Note: the PDK is modified. The flow below ran on IHP SG13G2 with a modified .lib file, in which the cells' delays, pin capacitances and power were randomly rescaled. The results are therefore not those of the original IHP SG13G2. The other PDK files (.lef, .gds, wire RC) are unchanged.

$ cat config.mk
export PLATFORM = ihp-sg13g2
export DESIGN_NAME = regfile_write_arbiter_flat
export DESIGN_NICKNAME = d
export VERILOG_FILES = /design/src/rtl/regfile_write_arbiter_if.sv /design/src/rtl/regfile_write_arbiter.sv /design/src/flat_wrapper.sv
export SDC_FILE = /design/constraint.sdc
export NUM_CORES = 1
export LEC_CHECK = 0
export BUFFER_PORTS_ARGS = -buffer_cell sg13g2_buf_2
export CAP_MARGIN = 25
export CORE_MARGIN = 20
export CORE_UTILIZATION = 40
export DETAILED_ROUTE_END_ITERATION = 8
export GPL_TIMING_DRIVEN = 0
export LIB_FILES = /design/modified/sg13g2_stdcell_typ_1p20V_25C.lib
export PLACE_DENSITY = 0.74
export SLEW_MARGIN = 10
export SYNTH_ARGS = -nofsm -noshare
export SYNTH_HDL_FRONTEND = slang
export SYNTH_SLANG_ARGS = --single-unit
$ cat constraint.sdc
create_clock -name clock -period 2.3 [get_ports clock]
set_input_delay 0.345 -clock clock [delete_from_list [all_inputs] [get_ports clock]]
set_output_delay 0.345 -clock clock [all_outputs]
set_load 0.03 [all_outputs]
$ cat src/rtl/regfile_write_arbiter_if.sv
// regfile_write_arbiter_if: request side and register-file write side of the write-port arbiter
interface regfile_write_arbiter_if #(
  parameter int N = 64,
  parameter int NREQ = 4,
  parameter int AW = 5,
  parameter int NREG = 32
);
  logic [NREQ-1:0] req;
  logic [NREQ*AW-1:0] req_addr;
  logic [NREQ*N-1:0] req_data;
  logic [NREQ-1:0] gnt;
  logic [NREG-1:0] load;
  logic [N-1:0] wr_data;
  logic [AW-1:0] wr_addr;
  logic addr_err;
  modport master (
    output req, req_addr, req_data,
    input gnt, load, wr_data, wr_addr, addr_err
  );
  modport slave (
    input req, req_addr, req_data,
    output gnt, load, wr_data, wr_addr, addr_err
  );
endinterface

$ cat src/rtl/regfile_write_arbiter.sv
// regfile_write_arbiter: round-robin arbiter for the register-file write port; define XZR_PROTECT_EN to make address NREG-1 unwritable
module regfile_write_arbiter #(
  parameter int N = 64,
  parameter int NREQ = 4,
  parameter int AW = 5,
  parameter int NREG = 32
) (
  input logic clock,
  input logic R,
  regfile_write_arbiter_if.slave bus
);
  localparam int PW = $clog2(NREQ);
  logic [PW-1:0] ptr_q, ptr_d, win;
  logic found;
  logic [NREQ-1:0] gnt_q, gnt_d, elig;
  logic [NREG-1:0] load_q, load_d;
  logic [N-1:0] wr_data_q, wr_data_d;
  logic [AW-1:0] wr_addr_q, wr_addr_d, win_addr;
  logic addr_err_q, addr_err_d, in_range, protect;
  // first eligible requester at or after the pointer, wrapping; the one just granted is masked
  always_comb begin
    elig = bus.req & ~gnt_q;
    found = 1'b0;
    win = '0;
    for (int k = 0; k < NREQ; k++) begin
      if (!found && elig[(int'(ptr_q) + k) % NREQ]) begin
        found = 1'b1;
        win = PW'((int'(ptr_q) + k) % NREQ);
      end
    end
  end
  // next grant, load decode, write payload and pointer advance
  always_comb begin
    win_addr = bus.req_addr[win*AW +: AW];
    in_range = int'(win_addr) < NREG;
`ifdef XZR_PROTECT_EN
    protect = int'(win_addr) == NREG - 1;
`else
    protect = 1'b0;
`endif
    ptr_d = found ? PW'((int'(win) + 1) % NREQ) : ptr_q;
    gnt_d = found ? NREQ'(1) << win : '0;
    load_d = (found && in_range && !protect) ? NREG'(1) << win_addr : '0;
    addr_err_d = found && !in_range;
    wr_addr_d = found ? win_addr : wr_addr_q;
    wr_data_d = found ? bus.req_data[win*N +: N] : wr_data_q;
  end
  // single registered stage; reset drops any in-flight write immediately
  always_ff @(posedge clock or posedge R) begin
    if (R) begin
      ptr_q <= '0;
      gnt_q <= '0;
      load_q <= '0;
      wr_data_q <= '0;
      wr_addr_q <= '0;
      addr_err_q <= 1'b0;
    end else begin
      ptr_q <= ptr_d;
      gnt_q <= gnt_d;
      load_q <= load_d;
      wr_data_q <= wr_data_d;
      wr_addr_q <= wr_addr_d;
      addr_err_q <= addr_err_d;
    end
  end
  assign bus.gnt = gnt_q;
  assign bus.load = load_q;
  assign bus.wr_data = wr_data_q;
  assign bus.wr_addr = wr_addr_q;
  assign bus.addr_err = addr_err_q;
endmodule

$ cat src/flat_wrapper.sv
// flat-port wrapper written by rule: the top's interface ports become plain ports
module regfile_write_arbiter_flat 
#(
  parameter int N = 64,
  parameter int NREQ = 4,
  parameter int AW = 5,
  parameter int NREG = 32
)
  (clock, R, bus_req, bus_req_addr, bus_req_data, bus_gnt, bus_load, bus_wr_data, bus_wr_addr, bus_addr_err);
  regfile_write_arbiter_if #(.N(N), .NREQ(NREQ), .AW(AW), .NREG(NREG)) bus_i ();
  input logic clock;
  input logic R;
  input wire logic [$bits(bus_i.req)-1:0] bus_req;
  input wire logic [$bits(bus_i.req_addr)-1:0] bus_req_addr;
  input wire logic [$bits(bus_i.req_data)-1:0] bus_req_data;
  output wire logic [$bits(bus_i.gnt)-1:0] bus_gnt;
  output wire logic [$bits(bus_i.load)-1:0] bus_load;
  output wire logic [$bits(bus_i.wr_data)-1:0] bus_wr_data;
  output wire logic [$bits(bus_i.wr_addr)-1:0] bus_wr_addr;
  output wire logic [$bits(bus_i.addr_err)-1:0] bus_addr_err;
  assign bus_i.req = bus_req;
  assign bus_i.req_addr = bus_req_addr;
  assign bus_i.req_data = bus_req_data;
  assign bus_gnt = bus_i.gnt;
  assign bus_load = bus_i.load;
  assign bus_wr_data = bus_i.wr_data;
  assign bus_wr_addr = bus_i.wr_addr;
  assign bus_addr_err = bus_i.addr_err;
  regfile_write_arbiter #(.N(N), .NREQ(NREQ), .AW(AW), .NREG(NREG)) u_core (.clock(clock), .R(R), .bus(bus_i));
endmodule
$ cat ihp-sg13g2_excerpts/config.mk
# From ihp-sg13g2/config.mk (excerpt)
# The design's config.mk overrides what is set with ?=.
export DONT_USE_CELLS += \
sg13g2_lgcp_1 \
sg13g2_sighold \
sg13g2_slgcp_1 \
sg13g2_dfrbp_2
export IO_PLACER_V ?= Metal2
export IO_PLACER_H ?= Metal3
export MIN_ROUTING_LAYER    ?= Metal2
export MAX_ROUTING_LAYER    ?= Metal5
$ cat ihp-sg13g2_excerpts/tech.lef
# From ihp-sg13g2/lef/sg13g2_tech.lef (excerpt)
LAYER Metal1
  TYPE ROUTING ;
  DIRECTION HORIZONTAL ;
  PITCH 0.42 ;
  WIDTH 0.16 ;
END Metal1
LAYER Metal2
  TYPE ROUTING ;
  DIRECTION VERTICAL ;
  PITCH 0.48 ;
  WIDTH 0.20 ;
END Metal2
LAYER Metal3
  TYPE ROUTING ;
  DIRECTION HORIZONTAL ;
  PITCH 0.42 ;
  WIDTH 0.20 ;
END Metal3
LAYER Metal4
  TYPE ROUTING ;
  DIRECTION VERTICAL ;
  PITCH 0.48 ;
  WIDTH 0.20 ;
END Metal4
LAYER Metal5
  TYPE ROUTING ;
  DIRECTION HORIZONTAL ;
  PITCH 0.42 ;
  WIDTH 0.20 ;
END Metal5
# From ihp-sg13g2/lef/sg13g2_stdcell.lef (excerpt)
SITE CoreSite
  CLASS CORE ;
  SIZE 0.48 BY 3.78 ;
END CoreSite
$ cat ihp-sg13g2_excerpts/setRC.tcl
# From ihp-sg13g2/setRC.tcl (excerpt)
# Resistance in kohm and capacitance in pF, per um of wire. Final timing uses extracted values instead.
set_layer_rc -layer Metal2 -resistance 2.53519E-03 -capacitance 1.69121E-04
set_layer_rc -layer Metal3 -resistance 1.54329E-03 -capacitance 1.82832E-04
set_layer_rc -layer Metal4 -resistance 6.31424E-04 -capacitance 1.66454E-04
set_layer_rc -layer Metal5 -resistance 6.84051E-04 -capacitance 8.57431E-05
set_wire_rc -signal -resistance 2.07259E-03 -capacitance 1.73072E-04
set_wire_rc -clock -resistance 2.48603E-03 -capacitance 1.44812E-04
$ cat ihp-sg13g2_excerpts/modified/cells.lib
/* Modified .lib (not the original IHP SG13G2 values) */
/* Excerpt of the modified library that the flow read. It holds, for a selection of cell families,
   the type with the most instances after synthesis (run 1). Some cells of the worst setup path
   after synthesis (run 1) are included. Some of that path's arcs have their delay table, with only
   the index points near the path's slews and loads. Where several tables fit an arc's edges, the
   slowest sets its delay; tables that set no delay on this path are left out. Further tables are
   examples, with their first few index points only. Other cells, attributes and tables are omitted.
   */
/* /design/modified/sg13g2_stdcell_typ_1p20V_25C.lib (modified) */
library (sg13g2_stdcell_typ_1p20V_25C) {
  delay_model : table_lookup;
  capacitive_load_unit (1,pf);
  leakage_power_unit : "1pW";
  time_unit : "1ns";
  voltage_unit : "1V";
  nom_voltage : 1.2;
  power_lut_template (POWER_7x7ds1) {
    variable_1 : input_transition_time;
    variable_2 : total_output_net_capacitance;
  }
  lu_table_template (TIMING_DELAY_7x7ds1) {
    variable_1 : input_net_transition;
    variable_2 : total_output_net_capacitance;
  }
  power_lut_template (passive_POWER_7x1ds1) {
    variable_1 : input_transition_time;
  }
  cell (sg13g2_a221oi_1) {
    area : 14.5152;
    cell_leakage_power : 156.277;
    pin (Y) {
      direction : "output";
      function : "!((A1*A2)+(B1*B2)+C1)";
      max_capacitance : 0.3;
      timing () {
        related_pin : "A2";
        timing_sense : negative_unate;
        timing_type : combinational;
        when : "(A1 * B1 * !B2 * !C1)";
        cell_rise (TIMING_DELAY_7x7ds1) {
          index_1 ("0.0186, 0.0966");
          index_2 ("0.001, 0.0234");
          values ( \
            "0.144718, 0.3883", \
            "0.181643, 0.42676" \
          );
        }
      }
      timing () {
        related_pin : "B2";
        timing_sense : negative_unate;
        timing_type : combinational;
        when : "(A1 * !A2 * B1 * !C1)";
        cell_rise (TIMING_DELAY_7x7ds1) {
          index_1 ("0.0186, 0.0966");
          index_2 ("0.001, 0.0234");
          values ( \
            "0.13095, 0.374418", \
            "0.166246, 0.41186" \
          );
        }
      }
      internal_power () {
        related_pin : "C1";
        rise_power (POWER_7x7ds1) {
          index_1 ("0.0186, 0.0966, 0.174");
          index_2 ("0.001, 0.0234");
          values ( \
            "0.00299732, 0.00324862", \
            "0.00288208, 0.00305642", \
            "0.00299033, 0.0030604" \
          );
        }
      }
    }
    pin (A1) {
      direction : "input";
      capacitance : 0.00353019;
      rise_capacitance : 0.00350009;
      fall_capacitance : 0.0035603;
    }
    pin (A2) {
      direction : "input";
      capacitance : 0.00357294;
      rise_capacitance : 0.0036304;
      fall_capacitance : 0.00351549;
    }
    pin (B1) {
      direction : "input";
      capacitance : 0.00348019;
      rise_capacitance : 0.00347029;
      fall_capacitance : 0.00349009;
    }
    pin (B2) {
      direction : "input";
      capacitance : 0.0035945;
      rise_capacitance : 0.00367145;
      fall_capacitance : 0.00351757;
    }
    pin (C1) {
      direction : "input";
      capacitance : 0.00339852;
      rise_capacitance : 0.00349071;
      fall_capacitance : 0.00330633;
    }
  }
  cell (sg13g2_and3_1) {
    area : 12.7008;
    cell_leakage_power : 112.93;
    pin (X) {
      direction : "output";
      function : "(A*B*C)";
      max_capacitance : 0.3;
      timing () {
        related_pin : "B";
        timing_sense : positive_unate;
        timing_type : combinational;
        cell_rise (TIMING_DELAY_7x7ds1) {
          index_1 ("0.174, 0.3294");
          index_2 ("0.001, 0.0234, 0.039");
          values ( \
            "0.270024, 0.407824, 0.486131", \
            "0.330153, 0.473461, 0.55159" \
          );
        }
      }
    }
    pin (A) {
      direction : "input";
      capacitance : 0.00200322;
      rise_capacitance : 0.00199759;
      fall_capacitance : 0.00200884;
    }
    pin (B) {
      direction : "input";
      capacitance : 0.00198638;
      rise_capacitance : 0.00201966;
      fall_capacitance : 0.00195311;
    }
    pin (C) {
      direction : "input";
      capacitance : 0.00199276;
      rise_capacitance : 0.00203552;
      fall_capacitance : 0.00195;
    }
  }
  cell (sg13g2_buf_1) {
    area : 7.2576;
    cell_leakage_power : 86.0473;
    pin (X) {
      direction : "output";
      function : "A";
      max_capacitance : 0.3;
    }
    pin (A) {
      direction : "input";
      capacitance : 0.0027387;
      rise_capacitance : 0.0027742;
      fall_capacitance : 0.0027032;
    }
  }
  cell (sg13g2_buf_2) {
    area : 9.072;
    pin (X) {
      direction : "output";
      function : "A";
      max_capacitance : 0.6;
      timing () {
        related_pin : "A";
        timing_sense : positive_unate;
        timing_type : combinational;
        cell_rise (TIMING_DELAY_7x7ds1) {
          index_1 ("0.0186, 0.0966");
          index_2 ("0.001, 0.0468, 0.078");
          values ( \
            "0.0588717, 0.132512, 0.178465", \
            "0.0981838, 0.172959, 0.218862" \
          );
        }
      }
    }
    pin (A) {
      direction : "input";
      capacitance : 0.0031693;
      rise_capacitance : 0.00322223;
      fall_capacitance : 0.00311638;
    }
  }
  cell (sg13g2_dfrbpq_1) {
    area : 48.9888;
    cell_leakage_power : 699.407;
    pin (Q) {
      direction : "output";
      function : "IQ";
      max_capacitance : 0.3;
      timing () {
        related_pin : "CLK";
        timing_sense : non_unate;
        timing_type : rising_edge;
        cell_rise (TIMING_DELAY_7x7ds1) {
          index_1 ("0.0186, 0.0966");
          index_2 ("0.001, 0.0234, 0.039");
          values ( \
            "0.221963, 0.31461, 0.376118", \
            "0.275314, 0.368777, 0.43045" \
          );
        }
      }
    }
    pin (CLK) {
      direction : "input";
      capacitance : 0.00238192;
      rise_capacitance : 0.00255364;
      fall_capacitance : 0.00218159;
      internal_power () {
        rise_power (passive_POWER_7x1ds1) {
          index_1 ("0.0186, 0.0966, 0.174");
          values ( \
            "0.00961072, 0.00927463, 0.0092976" \
          );
        }
      }
    }
    pin (D) {
      direction : "input";
      capacitance : 0.00122087;
      rise_capacitance : 0.0012122;
      fall_capacitance : 0.00122956;
    }
    pin (RESET_B) {
      direction : "input";
      capacitance : 0.00437453;
      rise_capacitance : 0.00438307;
      fall_capacitance : 0.00436741;
    }
    ff (IQ,IQN) {
      clear : "RESET_B'";
      clocked_on : "CLK";
      next_state : "D";
    }
  }
  cell (sg13g2_inv_1) {
    area : 5.4432;
    cell_leakage_power : 77.4939;
    pin (Y) {
      direction : "output";
      function : "!(A)";
      max_capacitance : 0.3;
      timing () {
        related_pin : "A";
        timing_sense : negative_unate;
        timing_type : combinational;
        cell_rise (TIMING_DELAY_7x7ds1) {
          index_1 ("0.0186, 0.0966, 0.174");
          index_2 ("0.001, 0.0234, 0.039");
          values ( \
            "0.0215929, 0.0891417, 0.134544", \
            "0.0418251, 0.133748, 0.180959", \
            "0.0519323, 0.169082, 0.221799" \
          );
        }
      }
    }
    pin (A) {
      direction : "input";
      capacitance : 0.00226529;
      rise_capacitance : 0.00230617;
      fall_capacitance : 0.00222441;
    }
  }
  cell (sg13g2_mux2_1) {
    area : 18.144;
    cell_leakage_power : 280.826;
    pin (X) {
      direction : "output";
      function : "(!S*A0)+(S*A1)";
      max_capacitance : 0.3;
      timing () {
        related_pin : "S";
        timing_sense : negative_unate;
        timing_type : combinational;
        when : "(A0 * !A1)";
        cell_fall (TIMING_DELAY_7x7ds1) {
          index_1 ("0.0186, 0.0966, 0.174");
          index_2 ("0.001, 0.0234");
          values ( \
            "0.249493, 0.368431", \
            "0.309586, 0.428395", \
            "0.347879, 0.466475" \
          );
        }
      }
      internal_power () {
        related_pin : "S";
        rise_power (POWER_7x7ds1) {
          index_1 ("0.0186, 0.0966");
          index_2 ("0.001, 0.0234");
          values ( \
            "0.011709, 0.0122", \
            "0.0115912, 0.0120573" \
          );
        }
      }
    }
    pin (A0) {
      direction : "input";
      capacitance : 0.00264152;
      rise_capacitance : 0.00268186;
      fall_capacitance : 0.00260118;
    }
    pin (A1) {
      direction : "input";
      capacitance : 0.00274038;
      rise_capacitance : 0.00278056;
      fall_capacitance : 0.0027002;
    }
    pin (S) {
      direction : "input";
      capacitance : 0.00479779;
      rise_capacitance : 0.00484176;
      fall_capacitance : 0.00475383;
    }
  }
  cell (sg13g2_nand2_1) {
    area : 7.2576;
    cell_leakage_power : 72.3086;
    pin (Y) {
      direction : "output";
      function : "!(A*B)";
      max_capacitance : 0.3;
    }
    pin (A) {
      direction : "input";
      capacitance : 0.00259734;
      rise_capacitance : 0.00263488;
      fall_capacitance : 0.0025598;
    }
    pin (B) {
      direction : "input";
      capacitance : 0.00268031;
      rise_capacitance : 0.00278643;
      fall_capacitance : 0.00257418;
    }
  }
  cell (sg13g2_nand2b_1) {
    area : 9.072;
    pin (Y) {
      direction : "output";
      function : "!(!A_N*B)";
      max_capacitance : 0.3;
      timing () {
        related_pin : "A_N";
        timing_sense : positive_unate;
        timing_type : combinational;
        cell_rise (TIMING_DELAY_7x7ds1) {
          index_1 ("0.174, 0.3294");
          index_2 ("0.001, 0.0234, 0.039");
          values ( \
            "0.109669, 0.178317, 0.223265", \
            "0.140196, 0.211151, 0.256009" \
          );
        }
      }
    }
    pin (A_N) {
      direction : "input";
      capacitance : 0.00201796;
      rise_capacitance : 0.00204489;
      fall_capacitance : 0.00199103;
    }
    pin (B) {
      direction : "input";
      capacitance : 0.00272283;
      rise_capacitance : 0.00282934;
      fall_capacitance : 0.00261634;
    }
  }
  cell (sg13g2_nor2_1) {
    area : 7.2576;
    cell_leakage_power : 63.0219;
    pin (Y) {
      direction : "output";
      function : "!(A+B)";
      max_capacitance : 0.3;
      timing () {
        related_pin : "A";
        timing_sense : negative_unate;
        timing_type : combinational;
        cell_rise (TIMING_DELAY_7x7ds1) {
          index_1 ("0.0186, 0.0966, 0.174");
          index_2 ("0.001, 0.0234, 0.039");
          values ( \
            "0.0608245, 0.25073, 0.380909", \
            "0.0951354, 0.295858, 0.426475", \
            "0.113779, 0.335234, 0.467518" \
          );
        }
      }
    }
    pin (A) {
      direction : "input";
      capacitance : 0.00246295;
      rise_capacitance : 0.00243987;
      fall_capacitance : 0.00248604;
    }
    pin (B) {
      direction : "input";
      capacitance : 0.00236444;
      rise_capacitance : 0.00242414;
      fall_capacitance : 0.00230473;
    }
  }
  cell (sg13g2_o21ai_1) {
    area : 9.072;
    cell_leakage_power : 122.841;
    pin (Y) {
      direction : "output";
      function : "!((A1+A2)*B1)";
      max_capacitance : 0.3;
      timing () {
        related_pin : "A1";
        timing_sense : negative_unate;
        timing_type : combinational;
        cell_rise (TIMING_DELAY_7x7ds1) {
          index_1 ("0.0186, 0.0966");
          index_2 ("0.001, 0.0234");
          values ( \
            "0.118978, 0.398056", \
            "0.16972, 0.455737" \
          );
        }
      }
    }
    pin (A1) {
      direction : "input";
      capacitance : 0.00343898;
      rise_capacitance : 0.00353346;
      fall_capacitance : 0.0033445;
    }
    pin (A2) {
      direction : "input";
      capacitance : 0.00340741;
      rise_capacitance : 0.00359809;
      fall_capacitance : 0.00321673;
    }
    pin (B1) {
      direction : "input";
      capacitance : 0.00327382;
      rise_capacitance : 0.00336561;
      fall_capacitance : 0.00318203;
    }
  }
  cell (sg13g2_or2_1) {
    area : 9.072;
    cell_leakage_power : 87.3202;
    pin (X) {
      direction : "output";
      function : "(A+B)";
      max_capacitance : 0.3;
      timing () {
        related_pin : "A";
        timing_sense : positive_unate;
        timing_type : combinational;
        cell_rise (TIMING_DELAY_7x7ds1) {
          index_1 ("0.0186, 0.0966");
          index_2 ("0.001, 0.0234");
          values ( \
            "0.105406, 0.228778", \
            "0.174902, 0.299252" \
          );
        }
      }
    }
    pin (A) {
      direction : "input";
      capacitance : 0.00283906;
      rise_capacitance : 0.00282819;
      fall_capacitance : 0.00284992;
    }
    pin (B) {
      direction : "input";
      capacitance : 0.00264169;
      rise_capacitance : 0.0027013;
      fall_capacitance : 0.00258206;
    }
  }
  cell (sg13g2_tielo) {
    area : 7.2576;
    cell_leakage_power : 68.2606;
    pin (L_LO) {
      direction : "output";
      function : "0";
    }
  }
}
The following results are with the modified .lib, not the original.
Use of the excerpt's cells after synthesis (run 1)
{"cell_type": "dfrbpq_1", "count": 107, "area_um2": 5241.8}
{"cell_type": "mux2_1", "count": 106, "area_um2": 1923.3}
{"cell_type": "nor2_1", "count": 87, "area_um2": 631.4}
{"cell_type": "nand2_1", "count": 55, "area_um2": 399.2}
{"cell_type": "a221oi_1", "count": 52, "area_um2": 754.8}
{"cell_type": "o21ai_1", "count": 51, "area_um2": 462.7}
{"cell_type": "buf_1", "count": 42, "area_um2": 304.8}
{"cell_type": "nand2b_1", "count": 22, "area_um2": 199.6}
{"cell_type": "and3_1", "count": 21, "area_um2": 266.7}
{"cell_type": "buf_2", "count": 13, "area_um2": 117.9}
{"cell_type": "or2_1", "count": 7, "area_um2": 63.5}
{"cell_type": "inv_1", "count": 4, "area_um2": 21.8}
{"cell_type": "tielo", "count": 1, "area_um2": 7.3}
{"cell_type": "other types (17)", "count": 152, "area_um2": 1632.4}
{"cell_type": "total", "count": 720, "area_um2": 12027.1}

Slew, load and delay along the worst setup path after synthesis (run 1)
No wires, ideal clock.
{"block": "synth_launch", "kind": "reg2reg", "launch_clock_arrival_ns": 0.0000}
{"cell_type": "dfrbpq_1", "arc": "CLK -> Q", "edges": "rise -> rise", "input_slew_ns": 0.0000, "fanout": 4, "load_cap_pF": 0.0388, "arc_delay_ns": 0.3624}
{"cell_type": "nand2b_1", "arc": "A_N -> Y", "edges": "rise -> rise", "input_slew_ns": 0.2340, "fanout": 1, "load_cap_pF": 0.0032, "arc_delay_ns": 0.1283}
{"cell_type": "buf_2", "arc": "A -> X", "edges": "rise -> rise", "input_slew_ns": 0.0350, "fanout": 7, "load_cap_pF": 0.0218, "arc_delay_ns": 0.1008}
{"cell_type": "a21oi_1", "arc": "B1 -> Y", "edges": "rise -> fall", "input_slew_ns": 0.0588, "fanout": 1, "load_cap_pF": 0.0035, "arc_delay_ns": 0.0497}
{"cell_type": "a221oi_1", "arc": "B2 -> Y", "edges": "fall -> rise", "input_slew_ns": 0.0561, "fanout": 1, "load_cap_pF": 0.0047, "arc_delay_ns": 0.1880}
{"cell_type": "buf_4", "arc": "A -> X", "edges": "rise -> rise", "input_slew_ns": 0.1580, "fanout": 3, "load_cap_pF": 0.0305, "arc_delay_ns": 0.1691}
{"cell_type": "mux2_1", "arc": "S -> X", "edges": "rise -> fall", "input_slew_ns": 0.0552, "fanout": 2, "load_cap_pF": 0.0061, "arc_delay_ns": 0.3048}
{"cell_type": "a221oi_1", "arc": "A2 -> Y", "edges": "fall -> rise", "input_slew_ns": 0.0794, "fanout": 6, "load_cap_pF": 0.0121, "arc_delay_ns": 0.2950}
{"cell_type": "and3_1", "arc": "B -> X", "edges": "rise -> rise", "input_slew_ns": 0.2674, "fanout": 1, "load_cap_pF": 0.0012, "arc_delay_ns": 0.3075}
{"block": "synth_path_end", "arrival_ns": 1.9055, "required_time_ns": 2.1194, "slack_ns": 0.2139}

The following results are with the modified .lib, not the original.
==> impl_results.md, run 1 <==
* Slowest CP cell: and4_1
* DRC errors left at 0
* Max-fanout violation count at 1
* HP Class: in -> reg
* TritonCTS buffer count at 17
* Worst-Margin Slew at 0.267 ns
* Delay of the slowest cell on the worst path at 0.38 ns
* Worst setup SP type: flip-flop
* CP Data Arrival Time at 2.45 ns
* GR Overflow Total at 0
* Worst-Skew Late Latency at 0.35 ns
* Antenna Cells at 0
* Die area at 45,500 um2
* Worst EP required at 2.47 ns
* WL Metal2 at 22.3 mm
* Die Ht at 213 um
* Global Route Usage Sum at 0.117
* # Taps at 0
* TritonRoute pass-1 iters at 4
* MaxCap Viol Count at 0
* Fmax at 0.438 GHz
* First-pass GRT wire length at 58.9 mm
* Die width at 213 um
* Share of the yosys chip area belonging to registers at 0.436
* Warnings from Yosys at 1
* Worst Setup End Kind: flip-flop
* Initial antenna violation count at 0
* CTS tree: built
* Vias in the first global route at 7,583
* Syn_nets at 1,002
* Status: complete, but fails checks
* Input/output buffers at 385
* CTS max path bufs at 2
* CP Class: reg -> reg
* Post-place instance area at 16,000 um2
* Most frequent cells in the layout: buf_2 (413), buf_1 (116), dfrbpq_1 (106)
* Top-area cell type share of the netlist area at 0.436
* Layout area overhead at 54.7%
* Fin. max-slew vios at 0
* Syn Inst Count at 720
* Top post-synthesis cells by area: dfrbpq_1 (44%), mux2_1 (16%), a221oi_1 (6.3%)
* Commonest non-fill, non-tap cell in the layout: buf_2
* FP Rows at 45
* Core box area at 29,400 um2
* Final GP Congestion at 0.617
* Seq cells post-synth at 107
* Post-synth top area cell: dfrbpq_1
* Metal3 WL post-DR at 17.9 mm
* Worst-path clk slew at 0.03 ns
* Nets at 1,531
* CTS Root Cell: buf_8
* Tmin final at 2.28 ns
* Initial Utilization at 0.409
* Ports at 388
* DR vias/cell at 5.95
* Sink count of the clock tree at 107
* Drt total wl at 42.0 mm
* Synth cell types at 30
* Routed len/inst at 33.5 um
* # setup viols final at 0
* RSZ-0062 raised after global routing: yes
* Final Skew at 0.0197 ns
* Pwr/cell area at 646 nW/um2
* Fin Hold WS at 0.273 ns
* Fin area at 18,600 um2
* H-tree depth at 4
* Worst-path fanout max at 8
* Metal4 routed WL at 1.71 mm
* Syn_area_per_cell at 16.7 um2
* Detail Route Antenna Nets at 0
* Via count at 7,446
* Post-DP HPWL at 34.4 mm
* Pin count of the biggest net entering global routing at 17
* Leak at 906 nW
* Peak supply drop at 9720 uV
* Share of cells above drive strength 1 at 0.438
* Hold Fails Final Rpt at 0
* Critical-path cell list: buf_4 -> buf_8 -> nand2b_1 -> and3_1 -> a221oi_1 -> buf_4 -> buf_16 -> buf_1 -> mux2_1 -> a22oi_1 -> and4_1
* Tcrit/Tclk final at 0.993
* Max-slew headroom at 0.893
* Failing checks: max-fanout violations
* Starting DRT DRC Count at 516
* Critical Path Most Common Cell: buf_4
* Mapped Area at 12,000 um2
worst paths after layout:
check,from,end,slack (ns),cells after the start
worst min-delay path,bus_req[2],u_core.ptr_q[1],0.27,3
max in group asynchronous,R,u_core.bus.load[11],1.01,6
min in group asynchronous,R,u_core.bus.wr_data[8],0.53,3
worst min register to register,u_core.bus.wr_data[54],u_core.bus.wr_data[54],0.42,2
worst max-delay path,u_core.ptr_q[0],u_core.bus.load[8],0.02,11
worst max register to register,u_core.ptr_q[0],u_core.bus.load[8],0.02,11
area by class of cell:
type                            count  area, um2
Inverter                            5       30.8
Tie cell                            1       7.26
Fill cell                        1527      10800
Clock buffer                       22        786
Timing Repair Buffer              512       5210
Multi-Input combinational cell    544       6460
Buffer                             61        871
Sequential cell                   107       5240
critical path, delay by kind of cell (launching register included):
family	cells	cell delay, ns
flip-flops	1	0.25
AO/OA/AOI/OAI	2	0.37
multiplexers	1	0.33
AND/OR/NAND/NOR	3	0.63
buffers and inverters	5	0.54
cell usage after synthesis (all sizes together):
master,count
nand2,55
and2,4
nor2,87
and4,6
nand3,2
mux2,106
mux4,1
inv,5
buf,63
nor4,5
nor2b,59
or3,2
a221oi,52
nand2b,22
tielo,1
and3,21
a21oi,17
dfrbpq,107
nand3b,5
or2,7
nor3,28
a22oi,14
o21ai,51
per-layer routing:
metal / track usage / part of all wire
Metal3: 0.183 / 0.43
Metal4: 0 / 0.041
Metal2: 0.299 / 0.53
Metal5: 0 / 0
metrics by stage:
stage	cells	power [mW]	utilization	TNS (ns)	setup slack (ns)
2_1_floorplan	720	6.75	-	0	0.214
3_3_place_gp	1105	8.37	0.528	-4.55	-0.218
3_5_place_dp	1176	8.70	0.546	-62.71	-0.889
4_1_cts	1213	10.9	0.590	-0.00206	-0.00206
5_1_grt	1252	12.6	0.633	-6.96	-0.146
6_report	1252	12.0	0.633	0	0.0170
repair_timing:
item                       in CTS  in global routing
setup buffers                  16                 39
pin swaps                      18                 68
setup endpoints to repair     101                 95
hold buffers                    0                  0
resized for setup              73                117
cell families (layout without fill, tap and decap cells):
group	count (synthesis)	count (layout)	share of synthesized area
simple gates	303	303	0.220
compound gates	134	134	0.127
mux	107	107	0.163
flops	107	107	0.436
buf+inv	68	600	0.0531
other cells	1	1	0.000603
power breakdown:
part | switching (mW) | total [mW] | internal, mW
logic | 3.33 | 6.88 | 3.55
clock network | 0.543 | 1.72 | 1.17
registers | 0.231 | 3.42 | 3.19
total | 4.11 | 12.0 | 7.91
sequential cells by signal, indices dropped and copies added (netlist names):
register	cells
u_core.bus.wr_data	64
u_core.bus.wr_addr	5
u_core.ptr_q	2
u_core.bus.load	32
u_core.bus.gnt	4
No activity file was read; power rests on OpenSTA's default activity.
==> run 2: changes to the inputs <==
--- a/config.mk
+++ b/config.mk
@@ -12,7 +12,9 @@
 export DETAILED_ROUTE_END_ITERATION = 8
 export GPL_TIMING_DRIVEN = 0
 export LIB_FILES = /design/modified/sg13g2_stdcell_typ_1p20V_25C.lib
+export MAX_ROUTING_LAYER = Metal4
 export PLACE_DENSITY = 0.74
+export REMOVE_ABC_BUFFERS = 1
 export SLEW_MARGIN = 10
 export SYNTH_ARGS = -nofsm -noshare
 export SYNTH_HDL_FRONTEND = slang
The following results are with the modified .lib, not the original.
==> run 2 against run 1 <==
Compared with the run above: largest cell class unchanged; largest power group unchanged; the run still ends with max-fanout violations unresolved; sequential power is essentially flat; global-route usage grew 3.9 points; highest routed layer unchanged; via count shrank 1.3%; setup slack gained 0.0099 ns.
==> impl_results.md, run 2 (same netlist as run 1, synthesis figures left out) <==
* FP Rows at 45 (unchanged)
* Final GP Congestion at 0.789 (+28%)
* Fmax at 0.440 GHz (+0.43%)
* Hold Fails Final Rpt at 0 (unchanged)
* Die area at 45,500 um2 (unchanged)
* H-tree depth at 4 (unchanged)
* GRT busiest layer: Metal2
* Fin. max-slew vios at 0 (unchanged)
* TritonCTS buffer count at 17 (unchanged)
* Initial antenna violation count at 0 (unchanged)
* Die Ht at 213 um (unchanged)
* Peak supply drop at 11,500 uV (+18%)
* # Taps at 0 (unchanged)
* Worst setup SP type: flip-flop
* Die width at 213 um (unchanged)
* Most frequent cells in the layout: buf_2 (418), mux2_1 (106), dfrbpq_1 (104)
* Core box area at 29,400 um2 (unchanged)
* Nets at 1,501 (-2.0%)
* Tmin final at 2.27 ns (-0.00988 ns)
* GR Overflow Total at 0 (unchanged)
* CTS max path bufs at 2 (unchanged)
* Routed len/inst at 32.9 um (-1.8%)
* TritonRoute pass-1 iters at 4 (unchanged)
* Post-DP HPWL at 32.5 mm (-5.7%)
* Ports at 388 (unchanged)
* Worst EP required at 2.46 ns (about the same)
* Hold Path Depth at 3 (unchanged)
* Via count at 7,352 (-1.3%)
* Antenna Cells at 0 (unchanged)
* Largest register FFs at 64 (unchanged)
* Worst Setup End Kind: flip-flop
* DR vias/cell at 6.02 (+1.2%)
* Critical Path End: u_core.bus.wr_data[33]
* Sink count of the clock tree at 107 (unchanged)
* MaxCap Viol Count at 0 (unchanged)
* Drt total wl at 40.2 mm (-4.2%)
* CP Data Arrival Time at 2.43 ns (-0.02 ns)
* Worst-Skew Late Latency at 0.35 ns (about the same)
* Tcrit/Tclk final at 0.988 (-0.00430)
* Global Route Usage Sum at 0.157 (+0.0393)
* Metal3 Use GR at 0.180 (-0.00243)
* Grt Metal2 use at 0.280 (-0.0191)
* Vias in the first global route at 7,438 (-1.9%)
* Worst-path fanout max at 8 (unchanged)
* Share of cells above drive strength 1 at 0.409 (-0.0285)
* Status: complete, but fails checks
* Starting DRT DRC Count at 450 (-13%)
* Final Skew at 0.00527 ns (-0.0144 ns)
* Leak at 972 nW (+7.3%)
* # setup viols final at 0 (unchanged)
* HP Class: in -> reg
* Max-fanout violation count at 1 (unchanged)
* Reg2reg start: u_core.ptr_q[0]
* First-pass GRT wire length at 56.9 mm (-3.4%)
* Hold buffers post-CTS at 0 (unchanged)
* Fin cells at 1,222 (-2.4%)
* Failing checks: max-fanout violations
* CP Class: reg -> reg
* DRC errors left at 0 (unchanged)
* Pin count of the biggest net entering global routing at 17 (unchanged)
* Max-slew headroom at 0.874 (-0.0190)
* Metal4 Use GR at 0.00226 (+0.00226)
* R2R depth at 15 (+4)
* R2R Setup Slk at 0.03 ns (about the same)
* Worst Setup SP: u_core.ptr_q[0]
* CTS Root Cell: buf_8
* CTS tree: built
* Fin Hold WS at 0.286 ns (+0.0123 ns)
* Reg-to-Reg End: u_core.bus.wr_data[33]
* Initial Utilization at 0.409 (unchanged)
* Worst-Margin Slew at 0.315 ns (+0.0476 ns)
* Detail Route Antenna Nets at 0 (unchanged)
* Commonest non-fill, non-tap cell in the layout: buf_2
* Pwr/cell area at 637 nW/um2 (-1.4%)
* Layout area overhead at 47.5%
* RSZ-0062 raised after global routing: yes
* Worst-path clk slew at 0.03 ns (about the same)
* Input/output buffers at 386 (+0.26%)
* Placed cell count at 1,144 (-2.7%)
-- run 2: critical path, stage by stage (launching register included) --
cell	delay [ns]
dfrbpq_1	0.28
buf_2	0.12
nand2b_1	0.08
and3_1	0.19
a221oi_1	0.16
buf_2	0.17
buf_8	0.10
buf_8	0.07
buf_8	0.07
buf_16	0.08
buf_16	0.08
buf_16	0.08
buf_16	0.08
mux2_1	0.28
nor2_1	0.13
nor3_1	0.11
-- run 2: cell type report --
class                   instances  area [um2]
tie cells                       1        7.26
fillers                      1533       11700
inverters                       5        29.0
clock buffers                  22         786
repair buffers                543        5430
flip-flops and latches        107        5250
multi-input cells             544        6240
-- run 2: worst min path at each step --
stage	slack, ns	endpoint	startpoint
final	0.29	u_core.bus.gnt[3]	bus_req[3]
after global routing	0.26	u_core.bus.gnt[3]	bus_req[3]
after CTS	0.25	u_core.ptr_q[1]	bus_req[2]
after detailed placement	0.41	u_core.bus.wr_data[46]	u_core.bus.wr_data[46]
after global placement	0.40	u_core.bus.wr_data[13]	u_core.bus.wr_data[13]
after floorplan	0.51	u_core.bus.wr_data[10]	u_core.bus.wr_data[10]
-- run 2: layer usage --
metal	part of all wire	wire, um	vias to the layer above
Metal5	0	0	-
Metal4	0.042	1670	0
Metal2	0.52	20800	3425
Metal3	0.44	17800	268
Metal1	-	-	3659
-- run 2: power breakdown --
part	switching [mW]	internal (mW)
logic	3.11	3.04
registers	0.237	3.19
clock network	0.551	1.17
-- run 2: what timing repair did --
item | in CTS | in global routing
pin swaps | 15 | 37
endpoints found under the setup margin | 101 | 86
resized for setup | 76 | 79
setup buffers | 31 | 31
-- run 2: metrics by stage --
step / setup TNS [ns] / setup WS (ns) / power, mW / util / cell area (um2)
detailed placement: -67.76 / -1.12 / 8.36 / 0.533 / 15700
floorplan: -712.42 / -7.12 / 7.01 / - / 11400
global route: -1.21 / -0.0996 / 11.9 / 0.604 / 17700
global placement: -1086.87 / -10.08 / 8.20 / 0.508 / 14900
finish: 0 / 0.0269 / 11.3 / 0.604 / 17700
CTS: -0.123 / -0.0358 / 10.6 / 0.579 / 17000
==> run 3: changes to the inputs <==
--- a/config.mk
+++ b/config.mk
@@ -8,12 +8,12 @@
 export BUFFER_PORTS_ARGS = -buffer_cell sg13g2_buf_2
 export CAP_MARGIN = 25
 export CORE_MARGIN = 20
-export CORE_UTILIZATION = 40
+export CORE_UTILIZATION = 35
 export DETAILED_ROUTE_END_ITERATION = 8
 export GPL_TIMING_DRIVEN = 0
 export LIB_FILES = /design/modified/sg13g2_stdcell_typ_1p20V_25C.lib
 export MAX_ROUTING_LAYER = Metal4
-export PLACE_DENSITY = 0.74
+export PLACE_DENSITY = 0.66
 export REMOVE_ABC_BUFFERS = 1
 export SLEW_MARGIN = 10
 export SYNTH_ARGS = -nofsm -noshare
The following results are with the modified .lib, not the original.
==> run 3 against run 2 <==
Compared with the run above: the run still ends with max-fanout violations unresolved; via count decreased by 1.9%; core utilization decreased by 7.9 points; cell count down 0.49%; register-to-register slack gained 0.02 ns; die area rose by 12%; final area is 0.89% lower; sequential cell count is the same; sequential power is essentially flat; sequential share of layout area rose by 0.27 points; fmax increased by 0.70%; first-iteration DRC count is 15% lower.
==> impl_results.md, run 3 (same netlist as run 1, synthesis figures left out) <==
* Fmax at 0.443 GHz (+0.70%)
* Peak supply drop at 10,100 uV (-12%)
* Routed len/inst at 32.9 um (-0.20%)
* Worst Setup End Kind: flip-flop
* Setup TNS at 0 ns (unchanged)
* CP delay by family, top: multiplexers
* Input/output buffers at 386 (unchanged)
* CTS max path bufs at 2 (unchanged)
* CTS tree: built
* Detail Route Antenna Nets at 0 (unchanged)
* Most frequent cells in the layout: buf_2 (420), mux2_1 (106), dfrbpq_1 (104)
* Post-DP HPWL at 33.1 mm (+1.9%)
* MaxCap Viol Count at 0 (unchanged)
* Nets at 1,495 (-0.40%)
* Worst-Margin Slew at 0.313 ns (-0.00177 ns)
* Worst-path clk slew at 0.03 ns (about the same)
* Total Power at 11.1 mW (-1.8%)
* Failing checks: max-fanout violations
* Tcrit/Tclk final at 0.981 (-0.00684)
* Initial antenna violation count at 0 (unchanged)
* Core box area at 33,500 um2 (+14%)
* Share of cells above drive strength 1 at 0.408 (-0.00127)
* Max-fanout violation count at 1 (unchanged)
* Starting DRT DRC Count at 381 (-15%)
* CTS Root Cell: buf_8
* Buffers & Inverters on Critical Path at 5 (-4)
* CP Class: reg -> reg
* Worst-path fanout max at 6 (-2)
* Hold buffers post-CTS at 0 (unchanged)
* DR vias/cell at 5.93 (-1.4%)
* Initial Utilization at 0.359 (-0.0505)
* Antenna Cells at 0 (unchanged)
* GR Overflow Total at 0 (unchanged)
* Pwr/cell area at 631 nW/um2 (-0.94%)
* Global Route Usage Sum at 0.140 (-0.0163)
* Worst setup SP type: flip-flop
* Die Ht at 225 um (+5.6%)
* RSZ-0062 raised after global routing: yes
* Ports at 388 (unchanged)
* HP Class: in -> reg
* TritonCTS buffer count at 17 (unchanged)
* Layout area overhead at 46.2%
* First-pass GRT wire length at 57.2 mm (+0.68%)
* Slowest CP cell: mux2_1
* Final Skew at 0.00520 ns (-0.0000671 ns)
* Largest register FFs at 64 (unchanged)
* Pin count of the biggest net entering global routing at 17 (unchanged)
* Commonest non-fill, non-tap cell in the layout: buf_2
* Sink count of the clock tree at 107 (unchanged)
* Leak at 1270 nW (+31%)
* CP Data Arrival Time at 2.40 ns (-0.03 ns)
* H-tree depth at 4 (unchanged)
* Fin. max-slew vios at 0 (unchanged)
* Via count at 7,212 (-1.9%)
* Die width at 225 um (+5.6%)
* Vias in the first global route at 7,450 (+0.16%)
* # Taps at 0 (unchanged)
* Delay of the slowest cell on the worst path at 0.32 ns (+0.04 ns)
* Hold Fails Final Rpt at 0 (unchanged)
* # setup viols final at 0 (unchanged)
* DRC errors left at 0 (unchanged)
* Max-slew headroom at 0.875 (about the same)
* Worst EP required at 2.44 ns (-0.02 ns)
* Die area at 50,800 um2 (+12%)
* Drt total wl at 40.0 mm (-0.69%)
* Final GP Congestion at 0.785 (-0.54%)
* Critical-path cell list: buf_8 -> nand2b_1 -> and3_1 -> a221oi_1 -> buf_2 -> buf_8 -> buf_16 -> buf_2 -> mux2_1 -> mux2_1 -> nor3_2
* Status: complete, but fails checks
* TritonRoute pass-1 iters at 4 (unchanged)
* Tmin final at 2.26 ns (-0.0157 ns)
* Worst-Skew Late Latency at 0.35 ns (about the same)
* FP Rows at 48 (+6.7%)
[run 3: cell types whose count changed in the layout (fill, tap and decap cells not counted), sizes merged]
cell / before / now
buf: 565 / 559
[run 3: worst register-to-register path, stage by stage (launching register included)]
cell and delay, ns:
dfrbpq_2 0.29, buf_8 0.10, nand2b_1 0.09, and3_1 0.16, a221oi_1 0.17, buf_2 0.19
buf_8 0.11, buf_16 0.08, buf_2 0.11, mux2_1 0.32, mux2_1 0.29, nor3_2 0.14
[run 3: worst paths after layout]
check,slack (ns),to,start,cells after the start
worst max register to register,0.04,u_core.bus.load[26],u_core.ptr_q[1],11
worst min-delay path,0.31,u_core.ptr_q[1],bus_req[2],3
worst max-delay path,0.04,u_core.bus.load[26],u_core.ptr_q[1],11
max in group asynchronous,0.81,u_core.bus.wr_data[12],R,6
worst min register to register,0.41,u_core.bus.wr_data[41],u_core.bus.wr_data[41],2
min in group asynchronous,0.50,u_core.bus.wr_data[63],R,3
[run 3: routing by layer]
layer	wire length [um]	up-vias	GRT usage
Metal3	18000	176	0.164
Metal2	20900	3395	0.249
Metal5	0	-	-
Metal1	-	3641	-
Metal4	996	0	0.00120
[run 3: layout make-up]
class / count / area (um2)
Timing Repair Buffer: 537 / 5280
Clock buffer: 22 / 786
Fill cell: 1932 / 15900
Sequential cell: 107 / 5250
Multi-Input combinational cell: 544 / 6230
Inverter: 5 / 30.8
Tie cell: 1 / 7.26
[run 3: through the flow]
| step | setup slack (ns) | util | instance area (um2) | hold slack (ns) | cells |
|---|---|---|---|---|---|
| detailed placement | -1.37 | 0.467 | 15600 | 0.406 | 1143 |
| floorplan | -7.12 | - | 11400 | 0.515 | 657 |
| finish | 0.0426 | 0.524 | 17600 | 0.313 | 1216 |
| global placement | -10.18 | 0.445 | 14900 | 0.398 | 1043 |
| CTS | -0.0133 | 0.505 | 16900 | 0.255 | 1191 |
| global route | -0.0850 | 0.524 | 17600 | 0.294 | 1216 |
[run 3: where the power goes]
group | switching, mW | internal, mW
clock | 0.544 | 1.17
sequential | 0.238 | 3.19
combinational | 3.05 | 2.90
[run 3: timing repair]
action / CTS / global route
pin swaps: 20 / 36
gates resized for setup: 66 / 67
gates cloned: 0 / 0
setup endpoints to repair: 102 / 76
setup buffers: 27 / 28
